**src/rtl/drv_ad56x3_pkg.sv**
```systemverilog
// Shared constants, frame-length helper and sample-pair type for the AD56x3 DAC path.
package drv_ad56x3_pkg;

    localparam int SHIFT_WIDTH  = 24;
    localparam int SAMPLE_WIDTH = 14;

    // Serial frame length of the driver in clk cycles; sets the minimum update period.
    function automatic int frame_cycles(input int sclkDiv, input int syncDur);
        return sclkDiv * (2 * SHIFT_WIDTH + syncDur + 1);
    endfunction

    typedef struct packed {
        logic [SAMPLE_WIDTH-1:0] a;
        logic [SAMPLE_WIDTH-1:0] b;
    } samplePair_t;

endpackage

```
**src/rtl/dac_sample_scheduler_if.sv**
```systemverilog
// Valid/ready stream carrying one A/B sample pair per beat.
interface dac_sample_scheduler_if #(
    parameter int DATA_WIDTH = 14
);
    logic                  sValid;
    logic                  sReady;
    logic [DATA_WIDTH-1:0] sDataA;
    logic [DATA_WIDTH-1:0] sDataB;

    modport master (output sValid, output sDataA, output sDataB, input  sReady);
    modport slave  (input  sValid, input  sDataA, input  sDataB, output sReady);
endinterface

```
**src/rtl/dac_sample_fifo.sv**
```systemverilog
// Synchronous FIFO for sample pairs with an exact registered fill level.
module dac_sample_fifo #(
    parameter int WIDTH = 28,
    parameter int DEPTH = 16,
    localparam int AW = $clog2(DEPTH),
    localparam int LW = $clog2(DEPTH) + 1
) (
    input  logic             clk,
    input  logic             reset,
    input  logic             push,
    input  logic             pop,
    input  logic [WIDTH-1:0] wrData,
    output logic [WIDTH-1:0] rdData,
    output logic             full,
    output logic             empty,
    output logic [LW-1:0]    level
);

    logic [WIDTH-1:0] mem [DEPTH];
    logic [AW-1:0]    wrPtr, rdPtr;
    logic             doPush, doPop;

    assign full   = (level == LW'(DEPTH));
    assign empty  = (level == '0);
    assign doPush = push && !full;
    assign doPop  = pop && !empty;
    assign rdData = mem[rdPtr];

    always_ff @(posedge clk) begin
        if (doPush) mem[wrPtr] <= wrData;
    end

    // Power-of-two depth lets the pointers wrap naturally.
    always_ff @(posedge clk or posedge reset) begin
        if (reset) begin
            wrPtr <= '0;
            rdPtr <= '0;
            level <= '0;
        end else begin
            if (doPush) wrPtr <= wrPtr + 1'b1;
            if (doPop)  rdPtr <= rdPtr + 1'b1;
            case ({doPush, doPop})
                2'b10:   level <= level + 1'b1;
                2'b01:   level <= level - 1'b1;
                default: level <= level;
            endcase
        end
    end

endmodule

```
**src/rtl/dac_sample_scheduler.sv**
```systemverilog
// Paces buffered A/B sample pairs to the DAC driver: one ce strobe per update period.
module dac_sample_scheduler
    import drv_ad56x3_pkg::*;
#(
    parameter int DATA_WIDTH   = SAMPLE_WIDTH,
    parameter int FIFO_DEPTH   = 16,
    parameter int PERIOD_WIDTH = 16,
    parameter int MIN_PERIOD   = frame_cycles(2, 5),
    localparam int LW = $clog2(FIFO_DEPTH) + 1
) (
    input  logic                    clk,
    input  logic                    reset,
    input  logic                    enable,
    input  logic [PERIOD_WIDTH-1:0] period,
    dac_sample_scheduler_if.slave   s,
    output logic                    ce,
    output logic [DATA_WIDTH-1:0]   dataA,
    output logic [DATA_WIDTH-1:0]   dataB,
    output logic                    underflow,
    output logic [LW-1:0]           fillLevel
);

    localparam logic [PERIOD_WIDTH-1:0] MIN_P = PERIOD_WIDTH'(MIN_PERIOD);

    logic [PERIOD_WIDTH-1:0]   cnt, curPeriod, effPeriod;
    logic                      tick, push, pop, full, empty;
    logic [2*DATA_WIDTH-1:0]   head;

    assign effPeriod = (period < MIN_P) ? MIN_P : period;
    assign tick      = enable && (cnt == curPeriod - 1'b1);
    assign s.sReady  = ~full;
    assign push      = s.sValid && !full;
    assign pop       = tick && !empty;

    // Period is latched while idle and at each wrap, so a change never shortens a running count.
    always_ff @(posedge clk or posedge reset) begin
        if (reset) begin
            cnt       <= '0;
            curPeriod <= MIN_P;
        end else if (!enable) begin
            cnt       <= '0;
            curPeriod <= effPeriod;
        end else if (tick) begin
            cnt       <= '0;
            curPeriod <= effPeriod;
        end else begin
            cnt       <= cnt + 1'b1;
        end
    end

    dac_sample_fifo #(
        .WIDTH (2*DATA_WIDTH),
        .DEPTH (FIFO_DEPTH)
    ) uFifo (
        .clk    (clk),
        .reset  (reset),
        .push   (push),
        .pop    (pop),
        .wrData ({s.sDataA, s.sDataB}),
        .rdData (head),
        .full   (full),
        .empty  (empty),
        .level  (fillLevel)
    );

    always_ff @(posedge clk or posedge reset) begin
        if (reset) begin
            ce        <= 1'b0;
            underflow <= 1'b0;
            dataA     <= '0;
            dataB     <= '0;
        end else begin
            ce        <= pop;
            underflow <= tick && empty;
            if (pop) begin
                dataA <= head[2*DATA_WIDTH-1:DATA_WIDTH];
                dataB <= head[DATA_WIDTH-1:0];
            end
        end
    end

endmodule

```
**src/flat_wrapper.sv**
```systemverilog
// flat-port wrapper written by rule: the top's interface ports become plain ports
module dac_sample_scheduler_flat import drv_ad56x3_pkg::*;
#(
    parameter int DATA_WIDTH   = SAMPLE_WIDTH,
    parameter int FIFO_DEPTH   = 16,
    parameter int PERIOD_WIDTH = 16,
    parameter int MIN_PERIOD   = frame_cycles(2, 5),
    localparam int LW = $clog2(FIFO_DEPTH) + 1
)
  (clk, reset, enable, period, ce, dataA, dataB, underflow, fillLevel, s_sValid, s_sDataA, s_sDataB, s_sReady);
  dac_sample_scheduler_if #(.DATA_WIDTH(DATA_WIDTH)) s_i ();
  input  logic clk;
  input  logic reset;
  input  logic enable;
  input  logic [PERIOD_WIDTH-1:0] period;
  output logic ce;
  output logic [DATA_WIDTH-1:0] dataA;
  output logic [DATA_WIDTH-1:0] dataB;
  output logic underflow;
  output logic [LW-1:0] fillLevel;
  input wire logic [$bits(s_i.sValid)-1:0] s_sValid;
  input wire logic [$bits(s_i.sDataA)-1:0] s_sDataA;
  input wire logic [$bits(s_i.sDataB)-1:0] s_sDataB;
  output wire logic [$bits(s_i.sReady)-1:0] s_sReady;
  assign s_i.sValid = s_sValid;
  assign s_i.sDataA = s_sDataA;
  assign s_i.sDataB = s_sDataB;
  assign s_sReady = s_i.sReady;
  dac_sample_scheduler #(.DATA_WIDTH(DATA_WIDTH), .FIFO_DEPTH(FIFO_DEPTH), .PERIOD_WIDTH(PERIOD_WIDTH), .MIN_PERIOD(MIN_PERIOD)) u_core (.clk(clk), .reset(reset), .enable(enable), .period(period), .s(s_i), .ce(ce), .dataA(dataA), .dataB(dataB), .underflow(underflow), .fillLevel(fillLevel));
endmodule
```
**config.mk**
```make
export PLATFORM = ihp-sg13g2
export DESIGN_NAME = dac_sample_scheduler_flat
export DESIGN_NICKNAME = d
export VERILOG_FILES = /design/src/rtl/drv_ad56x3_pkg.sv /design/src/rtl/dac_sample_scheduler_if.sv /design/src/rtl/dac_sample_fifo.sv /design/src/rtl/dac_sample_scheduler.sv /design/src/flat_wrapper.sv
export SDC_FILE = /design/constraint.sdc
export NUM_CORES = 1
export LEC_CHECK = 0
export BUFFER_PORTS_ARGS = -buffer_cell sg13g2_buf_1
export CORE_MARGIN = 25
export CORE_UTILIZATION = 45
export CTS_BUF_LIST = sg13g2_buf_4 sg13g2_buf_8
export DETAILED_ROUTE_END_ITERATION = 8
export GPL_ROUTABILITY_DRIVEN = 0
export PLACE_DENSITY = 0.72
export SETUP_SLACK_MARGIN = 0.02
export SYNTH_ARGS = -nofsm -noshare
export SYNTH_HDL_FRONTEND = slang
export SYNTH_SLANG_ARGS = --single-unit
```
**constraint.sdc**
```tcl
create_clock -name clk -period 2.9 [get_ports clk]
set_clock_uncertainty 0.05 [all_clocks]
set_input_delay 0.87 -clock clk [delete_from_list [all_inputs] [get_ports clk]]
set_output_delay 0.87 -clock clk [all_outputs]
set_load 0.005 [all_outputs]
```
==> flow_summary.ini, run 1 <==
[worst_hold_path]
hold_class = reg -> reg

[final_layout]
nFillCells = 4978
area_growth_pct = 13.4
nets = 2238
final_cell_mix = dfrbpq_1 (523), mux2_1 (499), tiehi (448)
final_common_cell = dfrbpq_1
diodes = 0
layout-drive-gt1-share = 0.0631
finish.utilization = 0.516

[power_and_ir_drop]
total_power_w = 0.0228
swShare = 0.179
p_int_w = 0.0187
p_switching_w = 0.00408
power_density_nw_per_um2 = 457
leakage_nw = 3250
p_seq_frac = 0.651
ir_drop_mv = 8.22
p_clk_frac = 0.188
combPwrFrac = 0.160

[yosys]
synth_area_sq_um = 44000
netlist_top_cells_area = dfrbpq_1 (58%), mux2_1 (21%), mux4_1 (12%)
synthCells = 1564
synth_ff_type = dfrbpq_1
synth_seq_cells = 523
synth_top_area_frac = 0.583
avgSynthCellArea_sq_um = 28.1
yosys_warnings = 1
synth_top_cell_by_area = dfrbpq_1
synth_cell_types = 36
yosysSeqAreaShare = 0.583

[die]
pin_count = 84
initial_utilization = 0.455
fp.coreArea_sq_um = 96700
dieArea_sq_um = 132000
die_w_microns = 363
tap_cells = 0
num_rows = 82
die_h_microns = 363

[place]
port_buffers = 83
pre_cts_ws_ns = 0.436
dp_hpwl_mm = 57.0

[detailed_routing]
wirelength_mm = 76.5
first_pass_iters = 4
drc = 0
wl_metal3_mm = 34.4
vias = 13400
metal4_length_microns = 725
drtIter0Drc = 509
viasPerCell = 6.09
metal2Wirelength_mm = 41.4
antenna_left = 0
routedWlPerCell_microns = 34.7

[global_route]
overflow = 0
grt_usage = 0.0753
grt_pass1_wl_mm = 116
grt_max_degree = 17
antenna_found_initial = 0
grt_pass1_vias = 15100

[cts]
cts_max_path_buffers = 3
clock_latency_ns = 0.36
clkTransAtPathRegs_ns = 0.03
numCtsBuffers = 83
cts_sinks = 523
cts_setup_buffers = 0
root_buffer = buf_8
cts_max_level = 4
cts_resized = 0
ctsHoldBuffers = 0
cts_tree = built

[timing]
period_share = 0.803
hold_viol = 0
worst_slack_ns = 0.571
fin_crit_ns = 2.33
drv_fanout = 1
maxSlewHeadroom = 0.807
slew_viol_final = 0
fmax_ghz = 0.429
fin_hold_ws_ns = 0.262
fin_tns_setup_ns = 0
rsz0062_at_grt = no
tightest_slew_ns = 0.484
setup_viol = 0

[worst_setup_path]
slowest_stage = nor4_2
timing.critical_path.fanout_max = 8
path_cells = nand2_1, nor4_2, nand2b_2, xnor2_1, a221oi_1, nor4_2, nand2b_1, buf_1, buf_1, nor2_1
worst_setup_path_end_kind = flop
path_class = reg -> reg
arrival_ns = 2.51
max_stage_delay_ns = 0.31
worstSetupStartpointType = flop
required_ns = 3.08

[job]
maxCapViolations = 0

[outcome]
outcome = finished, violations left
failed_checks = max-fanout violations
logic make-up after synthesis:
kind of cell | Yosys count | synth area share
xor gates and xnor gates | 38 | 0.0125
DFF | 523 | 0.583
muxes | 641 | 0.328
and+or+nand+nor | 153 | 0.0324
buffers and inverters | 196 | 0.0415
AOI/OAI and AO/OA | 12 | 0.00285
other | 1 | 0.000165
through the flow:
| stage | area [sq um] | cells |
|---|---|---|
| after global routing | 49900 | 2203 |
| after global placement | 47600 | 2105 |
| after detailed placement | 47600 | 2105 |
| after CTS | 49900 | 2203 |
| final | 49900 | 2203 |
| after floorplan | 47200 | 2011 |
cell type report:
class	count	area [sq um]	area share
clock inverter	1	10.9	0.000218
clock buffer	97	2290	0.0459
timing repair buffer	282	2150	0.0430
tie	448	3250	0.0652
inverter	8	43.5	0.000873
multi-input combinational	844	16500	0.331
sequential	523	25600	0.514
power groups by stage:
stage	Sequential [W]	Clock [W]	Combinational (W)
after floorplan	0.0145	0	0.00313
after global placement	0.0148	0	0.00355
after detailed placement	0.0150	0	0.00364
after CTS	0.0149	0.00433	0.00369
after global routing	0.0151	0.00459	0.00397
final	0.0148	0.00430	0.00366
final timing paths:
| check | start | end | slack (ns) | cells past startpoint |
|---|---|---|---|---|
| setup / recovery | u_core.curPeriod[2] | u_core.cnt[15] | 0.57 | 10 |
| setup reg to reg | u_core.curPeriod[2] | u_core.cnt[15] | 0.57 | 10 |
| hold / removal | u_core.uFifo.level[3] | u_core.uFifo.level[3] | 0.26 | 1 |
| hold reg to reg | u_core.uFifo.level[3] | u_core.uFifo.level[3] | 0.26 | 1 |
| min in group asynchronous | reset | u_core.dataB[5] | 0.86 | 2 |
| max in group asynchronous | reset | u_core.uFifo.level[1] | 1.37 | 4 |
sequential cells by signal (all words and copies together) (netlist names):
signal / flops
u_core.ce: 1
u_core.cnt: 16
u_core.curPeriod: 16
u_core.dataA: 14
u_core.dataB: 14
u_core.uFifo.level: 5
u_core.uFifo.mem: 448
u_core.uFifo.rdPtr: 4
u_core.uFifo.wrPtr: 4
u_core.underflow: 1
cells in the mapped netlist (13+ instances only):
cell      number
mux2_1       499
xnor2_1       22
buf_4         27
nand2_1       27
nor3_1        15
nand2b_1      13
mux4_1       140
nor2_1        27
buf_1        119
buf_2         35
nand3_1       14
xor2_1        16
dfrbpq_1     523
metal layers:
layer	vias to the layer above	track usage	share of wire
Metal1	7069	-	-
Metal2	6233	0.182	0.54
Metal3	116	0.124	0.45
Metal4	2	0.000733	0.0095
Metal5	-	0	0.000092
worst max-delay path: cells and delay by family, from the launching register on:
family | cells | cell delay [ns]
AND/OR/NAND/NOR | 6 | 1.15
buffers and inverters | 2 | 0.38
AO/OA/AOI/OAI | 1 | 0.28
flip-flops | 1 | 0.23
XOR/XNOR | 1 | 0.12
Note: power is estimated with default switching activity, not from simulation.
==> run 2, diff against run 1 <==
--- a/config.mk
+++ b/config.mk
@@ -11,7 +11,7 @@
 export CTS_BUF_LIST = sg13g2_buf_4 sg13g2_buf_8
 export DETAILED_ROUTE_END_ITERATION = 8
 export GPL_ROUTABILITY_DRIVEN = 0
-export PLACE_DENSITY = 0.72
+export PLACE_DENSITY = 0.75
 export SETUP_SLACK_MARGIN = 0.02
 export SYNTH_ARGS = -nofsm -noshare
 export SYNTH_HDL_FRONTEND = slang
==> constraint.sdc (replaced) <==
create_clock -name clk -period 1.9 [get_ports clk]
set_clock_uncertainty 0.05 [all_clocks]
set_input_delay 0.57 -clock clk [delete_from_list [all_inputs] [get_ports clk]]
set_output_delay 0.57 -clock clk [all_outputs]
set_load 0.005 [all_outputs]
==> run 2 against run 1 <==
  * The run still ends with max-fanout violations unresolved
  * Flip-flop and latch count is the same
  * Non-clock buffer count grew 68
  * Critical path depth grew 2
  * Via count grew 2.5%
  * Wire length grew 0.72%
  * Clock-buffer cell count is the same
  * Sequential share of layout area shrank 1.4 points
  * Die area is the same
  * Worst setup slack lost 0.52 ns
  * Critical endpoint is now u_core.uFifo.level[3]
==> flow_summary.ini, run 2 (synthesis gave the netlist of run 1 again) <==
[detailed_routing]
wirelength_mm = 77.0
metal4_length_microns = 867
antenna_left = 0
metal2Wirelength_mm = 42.0
drc = 0
viasPerCell = 6.06
first_pass_iters = 4
vias = 13800
drtIter0Drc = 593
wl_metal3_mm = 34.2
routedWlPerCell_microns = 33.9

[cts]
root_buffer = buf_8
cts_max_level = 4
clkTransAtPathRegs_ns = 0.03
clock_latency_ns = 0.35
cts_max_path_buffers = 3
cts_tree = built
cts_sinks = 523
numCtsBuffers = 83
ctsHoldBuffers = 0

[final_layout]
nets = 2306
diodes = 0
regMostFlops = u_core.uFifo.mem
layout-drive-gt1-share = 0.106
nFillCells = 4821
largest_register_ffs = 448
largestRegisters = u_core.uFifo.mem: 448 flops, u_core.cnt: 16 flops, u_core.curPeriod: 16 flops
final_cell_mix = dfrbpq_1 (518), mux2_1 (499), tiehi (448)
area_growth_pct = 16.7
design_area_sq_um = 51300
final_common_cell = dfrbpq_1
instances_no_fill = 2271

[global_route]
antenna_found_initial = 0
grt_pass1_vias = 15200
grt_pass1_wl_mm = 116
grt_usage = 0.0754
overflow = 0
grt_max_degree = 17

[place]
dpl.cell_count = 2149
dp_hpwl_mm = 57.0
port_buffers = 83
dpl_cell_area_sq_um = 48700

[power_and_ir_drop]
combPwrFrac = 0.167
power_density_nw_per_um2 = 684
p_switching_w = 0.00631
p_clk_frac = 0.187
p_int_w = 0.0288
ir_drop_mv = 9.30
swShare = 0.180
leakage_nw = 3210
p_seq_frac = 0.646

[worst_setup_path]
max_stage_delay_ns = 0.21
r2r_slack_ns = 0.05
timing.critical_path.fanout_max = 8
crit_family = simple AND/OR/NAND/NOR gates
crit_top_cell = buf_1
worstReg2RegStart = u_core.curPeriod[8]
worst_setup_path_end_kind = flop
required_ns = 2.08
worstSetupStartpointType = flop
slowest_stage = nor4_2
reg2reg_depth = 12
r2r-end = u_core.uFifo.level[3]
path_cells = nor2_1, nand3_1, nand2b_2, buf_2, a21oi_1, a221oi_1, buf_1, nor4_2, buf_8, buf_1, mux2_1, xnor2_1
crit_buf_inv = 4
path_class = reg -> reg
arrival_ns = 2.03

[timing]
drv_fanout = 1
setup_viol = 0
period_share = 0.972
fmax_ghz = 0.542
slew_viol_final = 0
tightest_slew_ns = 0.362
hold_viol = 0
fin_crit_ns = 1.85
maxSlewHeadroom = 0.855
rsz0062_at_grt = yes
fin_tns_setup_ns = 0

[die]
num_rows = 82
fp.coreArea_sq_um = 96700
tap_cells = 0
initial_utilization = 0.455
pin_count = 84
die_w_microns = 363
die_h_microns = 363
dieArea_sq_um = 132000

[worst_hold_path]
worstHoldStart = u_core.dataB[4]
worstHoldEndpoint = u_core.dataB[4]
hold_class = reg -> reg
hold_path_depth = 1

[outcome]
failed_checks = max-fanout violations
outcome = finished, violations left

[job]
maxCapViolations = 0
run 2: cell count changes in the layout (fill, tap and decap cells not counted), sizes merged:
| cell | before | now |
|---|---|---|
| buf | 379 | 447 |
run 2: metrics by stage:
stage	utilization	worst slack [ns]	power [W]	hold slack (ns)
floorplan	-	0.116	0.0269	0.238
global placement	0.504	0.00665	0.0282	0.241
detailed placement	0.504	-0.0382	0.0286	0.255
CTS	0.529	0.0177	0.0352	0.263
global route	0.531	-0.0423	0.0363	0.273
finish	0.531	0.0541	0.0351	0.263
run 2: worst max path at each step:
stage,from,to,slack [ns],depth (start not counted)
finish,u_core.curPeriod[8],u_core.uFifo.level[3],0.05,12
global route,u_core.curPeriod[13],u_core.uFifo.level[3],-0.04,11
CTS,u_core.curPeriod[1],u_core.ce,0.02,16
detailed placement,u_core.curPeriod[1],u_core.uFifo.rdPtr[2],-0.04,10
global placement,u_core.curPeriod[0],u_core.uFifo.rdPtr[2],0.007,10
floorplan,u_core.curPeriod[0],u_core.curPeriod[6],0.12,11
run 2: power by group through the flow:
| stage | Clock [W] | Sequential (W) | Combinational (W) |
|---|---|---|---|
| after global routing | 0.00701 | 0.0230 | 0.00633 |
| after detailed placement | 0 | 0.0228 | 0.00579 |
| after CTS | 0.00662 | 0.0227 | 0.00588 |
| final | 0.00656 | 0.0227 | 0.00587 |
| after floorplan | 0 | 0.0221 | 0.00478 |
| after global placement | 0 | 0.0226 | 0.00564 |
run 2: layer usage:
| metal | global-route usage | part of all wire | vias to the layer above |
|---|---|---|---|
| Metal1 | - | - | 7207 |
| Metal2 | 0.184 | 0.54 | 6434 |
| Metal3 | 0.123 | 0.44 | 119 |
| Metal4 | 0.000446 | 0.011 | 0 |
| Metal5 | 0 | 0 | - |
run 2: layout make-up:
| class | instances | area (sq um) | area share |
|---|---|---|---|
| clock inverters | 1 | 10.9 | 0.000212 |
| inverters | 8 | 45.4 | 0.000884 |
| tie cells | 448 | 3250 | 0.0634 |
| clock buffers | 97 | 2290 | 0.0446 |
| flip-flops and latches | 523 | 25600 | 0.499 |
| repair buffers | 350 | 3490 | 0.0680 |
| multi-input cells | 844 | 16600 | 0.324 |
run 2: worst register-to-register path, stage by stage, from the launching register on:
cell and delay, ns:
dfrbpq_1 0.19, nor2_1 0.13, nand3_1 0.17, nand2b_2 0.16, buf_2 0.09, a21oi_1 0.06
a221oi_1 0.07, buf_1 0.11, nor4_2 0.21, buf_8 0.16, buf_1 0.08, mux2_1 0.16
xnor2_1 0.09
run 2: repair_timing:
action,in CTS,in global routing
endpoints found under the setup margin,33,89
setup buffers,14,10
pin swaps,5,9
resized for setup,3,19
==> run 3, diff against run 2 <==
==> constraint.sdc (replaced) <==
create_clock -name clk -period 1.9 [get_ports clk]
set_clock_uncertainty 0.05 [all_clocks]
set_input_delay 0.19 -clock clk [delete_from_list [all_inputs] [get_ports clk]]
set_output_delay 0.19 -clock clk [all_outputs]
set_load 0.005 [all_outputs]
==> run 3 against run 2 <==
  * The run still ends with max-fanout violations unresolved
  * Worst setup slack improved by 0.020 ns
  * Cell count is 0.75% higher
  * Die area stayed put
  * Fmax grew 1.1%
  * Hold slack worse by 0.21 ns
  * Global-route usage is 0.086 points higher
  * First-iteration DRC count down 4.4%
  * Highest routed layer unchanged
  * Non-clock buffer count is 17 higher
  * Largest cell class unchanged
  * Critical path depth rose by 1
  * Register-to-register slack gained 0.02 ns
  * Sequential power is essentially flat
  * Critical path type unchanged
  * Clock power barely moved
  * Largest power group unchanged
==> flow_summary.ini, run 3 (synthesis gave the netlist of run 1 again) <==
[timing]
setup_viol = 0
fin_tns_setup_ns = 0
slew_viol_final = 0
tightest_slew_ns = 0.390
fin_crit_ns = 1.83
fmax_ghz = 0.548
maxSlewHeadroom = 0.845
drv_fanout = 1
period_share = 0.961
rsz0062_at_grt = yes
hold_viol = 0
worst_slack_ns = 0.0740

[cts]
numCtsBuffers = 83
cts_max_path_buffers = 3
clkTransAtPathRegs_ns = 0.03
root_buffer = buf_8
cts_tree = built
clock_latency_ns = 0.35
cts_max_level = 4
cts_sinks = 523

[outcome]
outcome = finished, violations left
failed_checks = max-fanout violations

[power_and_ir_drop]
total_power_w = 0.0351
ir_drop_mv = 15.7
leakage_nw = 3190
power_density_nw_per_um2 = 677

[die]
die_h_microns = 363
fp.coreArea_sq_um = 96700
tap_cells = 0
initial_utilization = 0.455
num_rows = 82
pin_count = 84
die_w_microns = 363
dieArea_sq_um = 132000

[place]
dpl_cell_area_sq_um = 48600
port_buffers = 83
dpl.cell_count = 2140
pre_cts_ws_ns = -0.213
dp_hpwl_mm = 57.3

[worst_setup_path]
crit_start = u_core.curPeriod[1]
required_ns = 2.07
path_cells = or2_2, nor4_2, buf_2, nand2b_2, xnor2_1, a221oi_1, buf_2, nor4_2, buf_8, buf_16, buf_16, nand3_1, xnor2_1
path_class = reg -> reg
worstSetupStartpointType = flop
max_stage_delay_ns = 0.19
worstReg2RegStart = u_core.curPeriod[1]
r2r_slack_ns = 0.07
slowest_stage = dfrbpq_2
worst_setup_path_end_kind = flop
arrival_ns = 1.99
timing.critical_path.fanout_max = 7

[detailed_routing]
drc = 0
wirelength_mm = 77.7
viasPerCell = 6.08
antenna_left = 0
vias = 13900
drtIter0Drc = 567
first_pass_iters = 4
routedWlPerCell_microns = 34.0

[final_layout]
layout-drive-gt1-share = 0.105
area_growth_pct = 17.7
nets = 2323
instances_no_fill = 2288
largestRegisters = u_core.uFifo.mem: 448 flops, u_core.cnt: 16 flops, u_core.curPeriod: 16 flops
largest_register_ffs = 448
regMostFlops = u_core.uFifo.mem
diodes = 0
design_area_sq_um = 51800
final_common_cell = dfrbpq_1
final_cell_mix = dfrbpq_1 (520), mux2_1 (498), tiehi (448)

[worst_hold_path]
hold_class = in -> reg
worstHoldStart = s_sDataB[5]

[global_route]
grt_max_degree = 17
grt_usage = 0.0762
antenna_found_initial = 0
grt_pass1_vias = 15400
grt_pass1_wl_mm = 118
overflow = 0

[job]
maxCapViolations = 0
## run 3: path summary, 6_finish.rpt
path	to	cells after the start
max	u_core.uFifo.rdPtr[2]	13
min	u_core.uFifo.mem[12][5]	2
max reg2reg	u_core.uFifo.rdPtr[2]	13
min reg2reg	u_core.uFifo.level[3]	1
max in group asynchronous	u_core.dataA[5]	4
min in group asynchronous	u_core.curPeriod[2]	3
## run 3: layout make-up
cell class,count,area (sq um)
Fill cell,4812,44900
Sequential cell,523,25600
Multi-Input combinational cell,844,16600
Timing Repair Buffer,367,3960
Tie cell,448,3250
Clock buffer,97,2290
Inverter,8,43.5
Clock inverter,1,10.9
## run 3: per-layer routing
metal	track usage	wire (microns)	up-vias
Metal1	-	-	7255
Metal3	0.122	34100	159
Metal4	0.00121	1160	0
Metal5	0	0	-
Metal2	0.189	42500	6487
## run 3: power breakdown
| part | internal (W) | switching (W) |
|---|---|---|
| registers | 0.0210 | 0.00158 |
| logic | 0.00398 | 0.00190 |
| clock network | 0.00375 | 0.00280 |
| total | 0.0288 | 0.00628 |
## run 3: critical path: cells and delay by family (launching register included)
kind | cells | cell delay, ns
DFF | 1 | 0.19
and+or+nand+nor | 5 | 0.60
buffers and inverters | 5 | 0.53
xor gates and xnor gates | 2 | 0.21
AOI/OAI and AO/OA | 1 | 0.10
## run 3: stage by stage
| stage | utilization | hold slack (ns) |
|---|---|---|
| 4_1_cts | 0.532 | 0.00945 |
| 3_5_place_dp | 0.502 | 0.253 |
| 5_1_grt | 0.535 | 0.00339 |
| 3_3_place_gp | 0.502 | 0.246 |
| 6_report | 0.535 | 0.0498 |
| 2_1_floorplan | - | 0.238 |
## run 3: timing repair
action	in CTS	in global routing
endpoints found under the setup margin	95	230
hold endpoints to repair	34	0
pin swaps	4	13
resized for setup	13	25
setup buffers	3	18
hold buffers	29	0
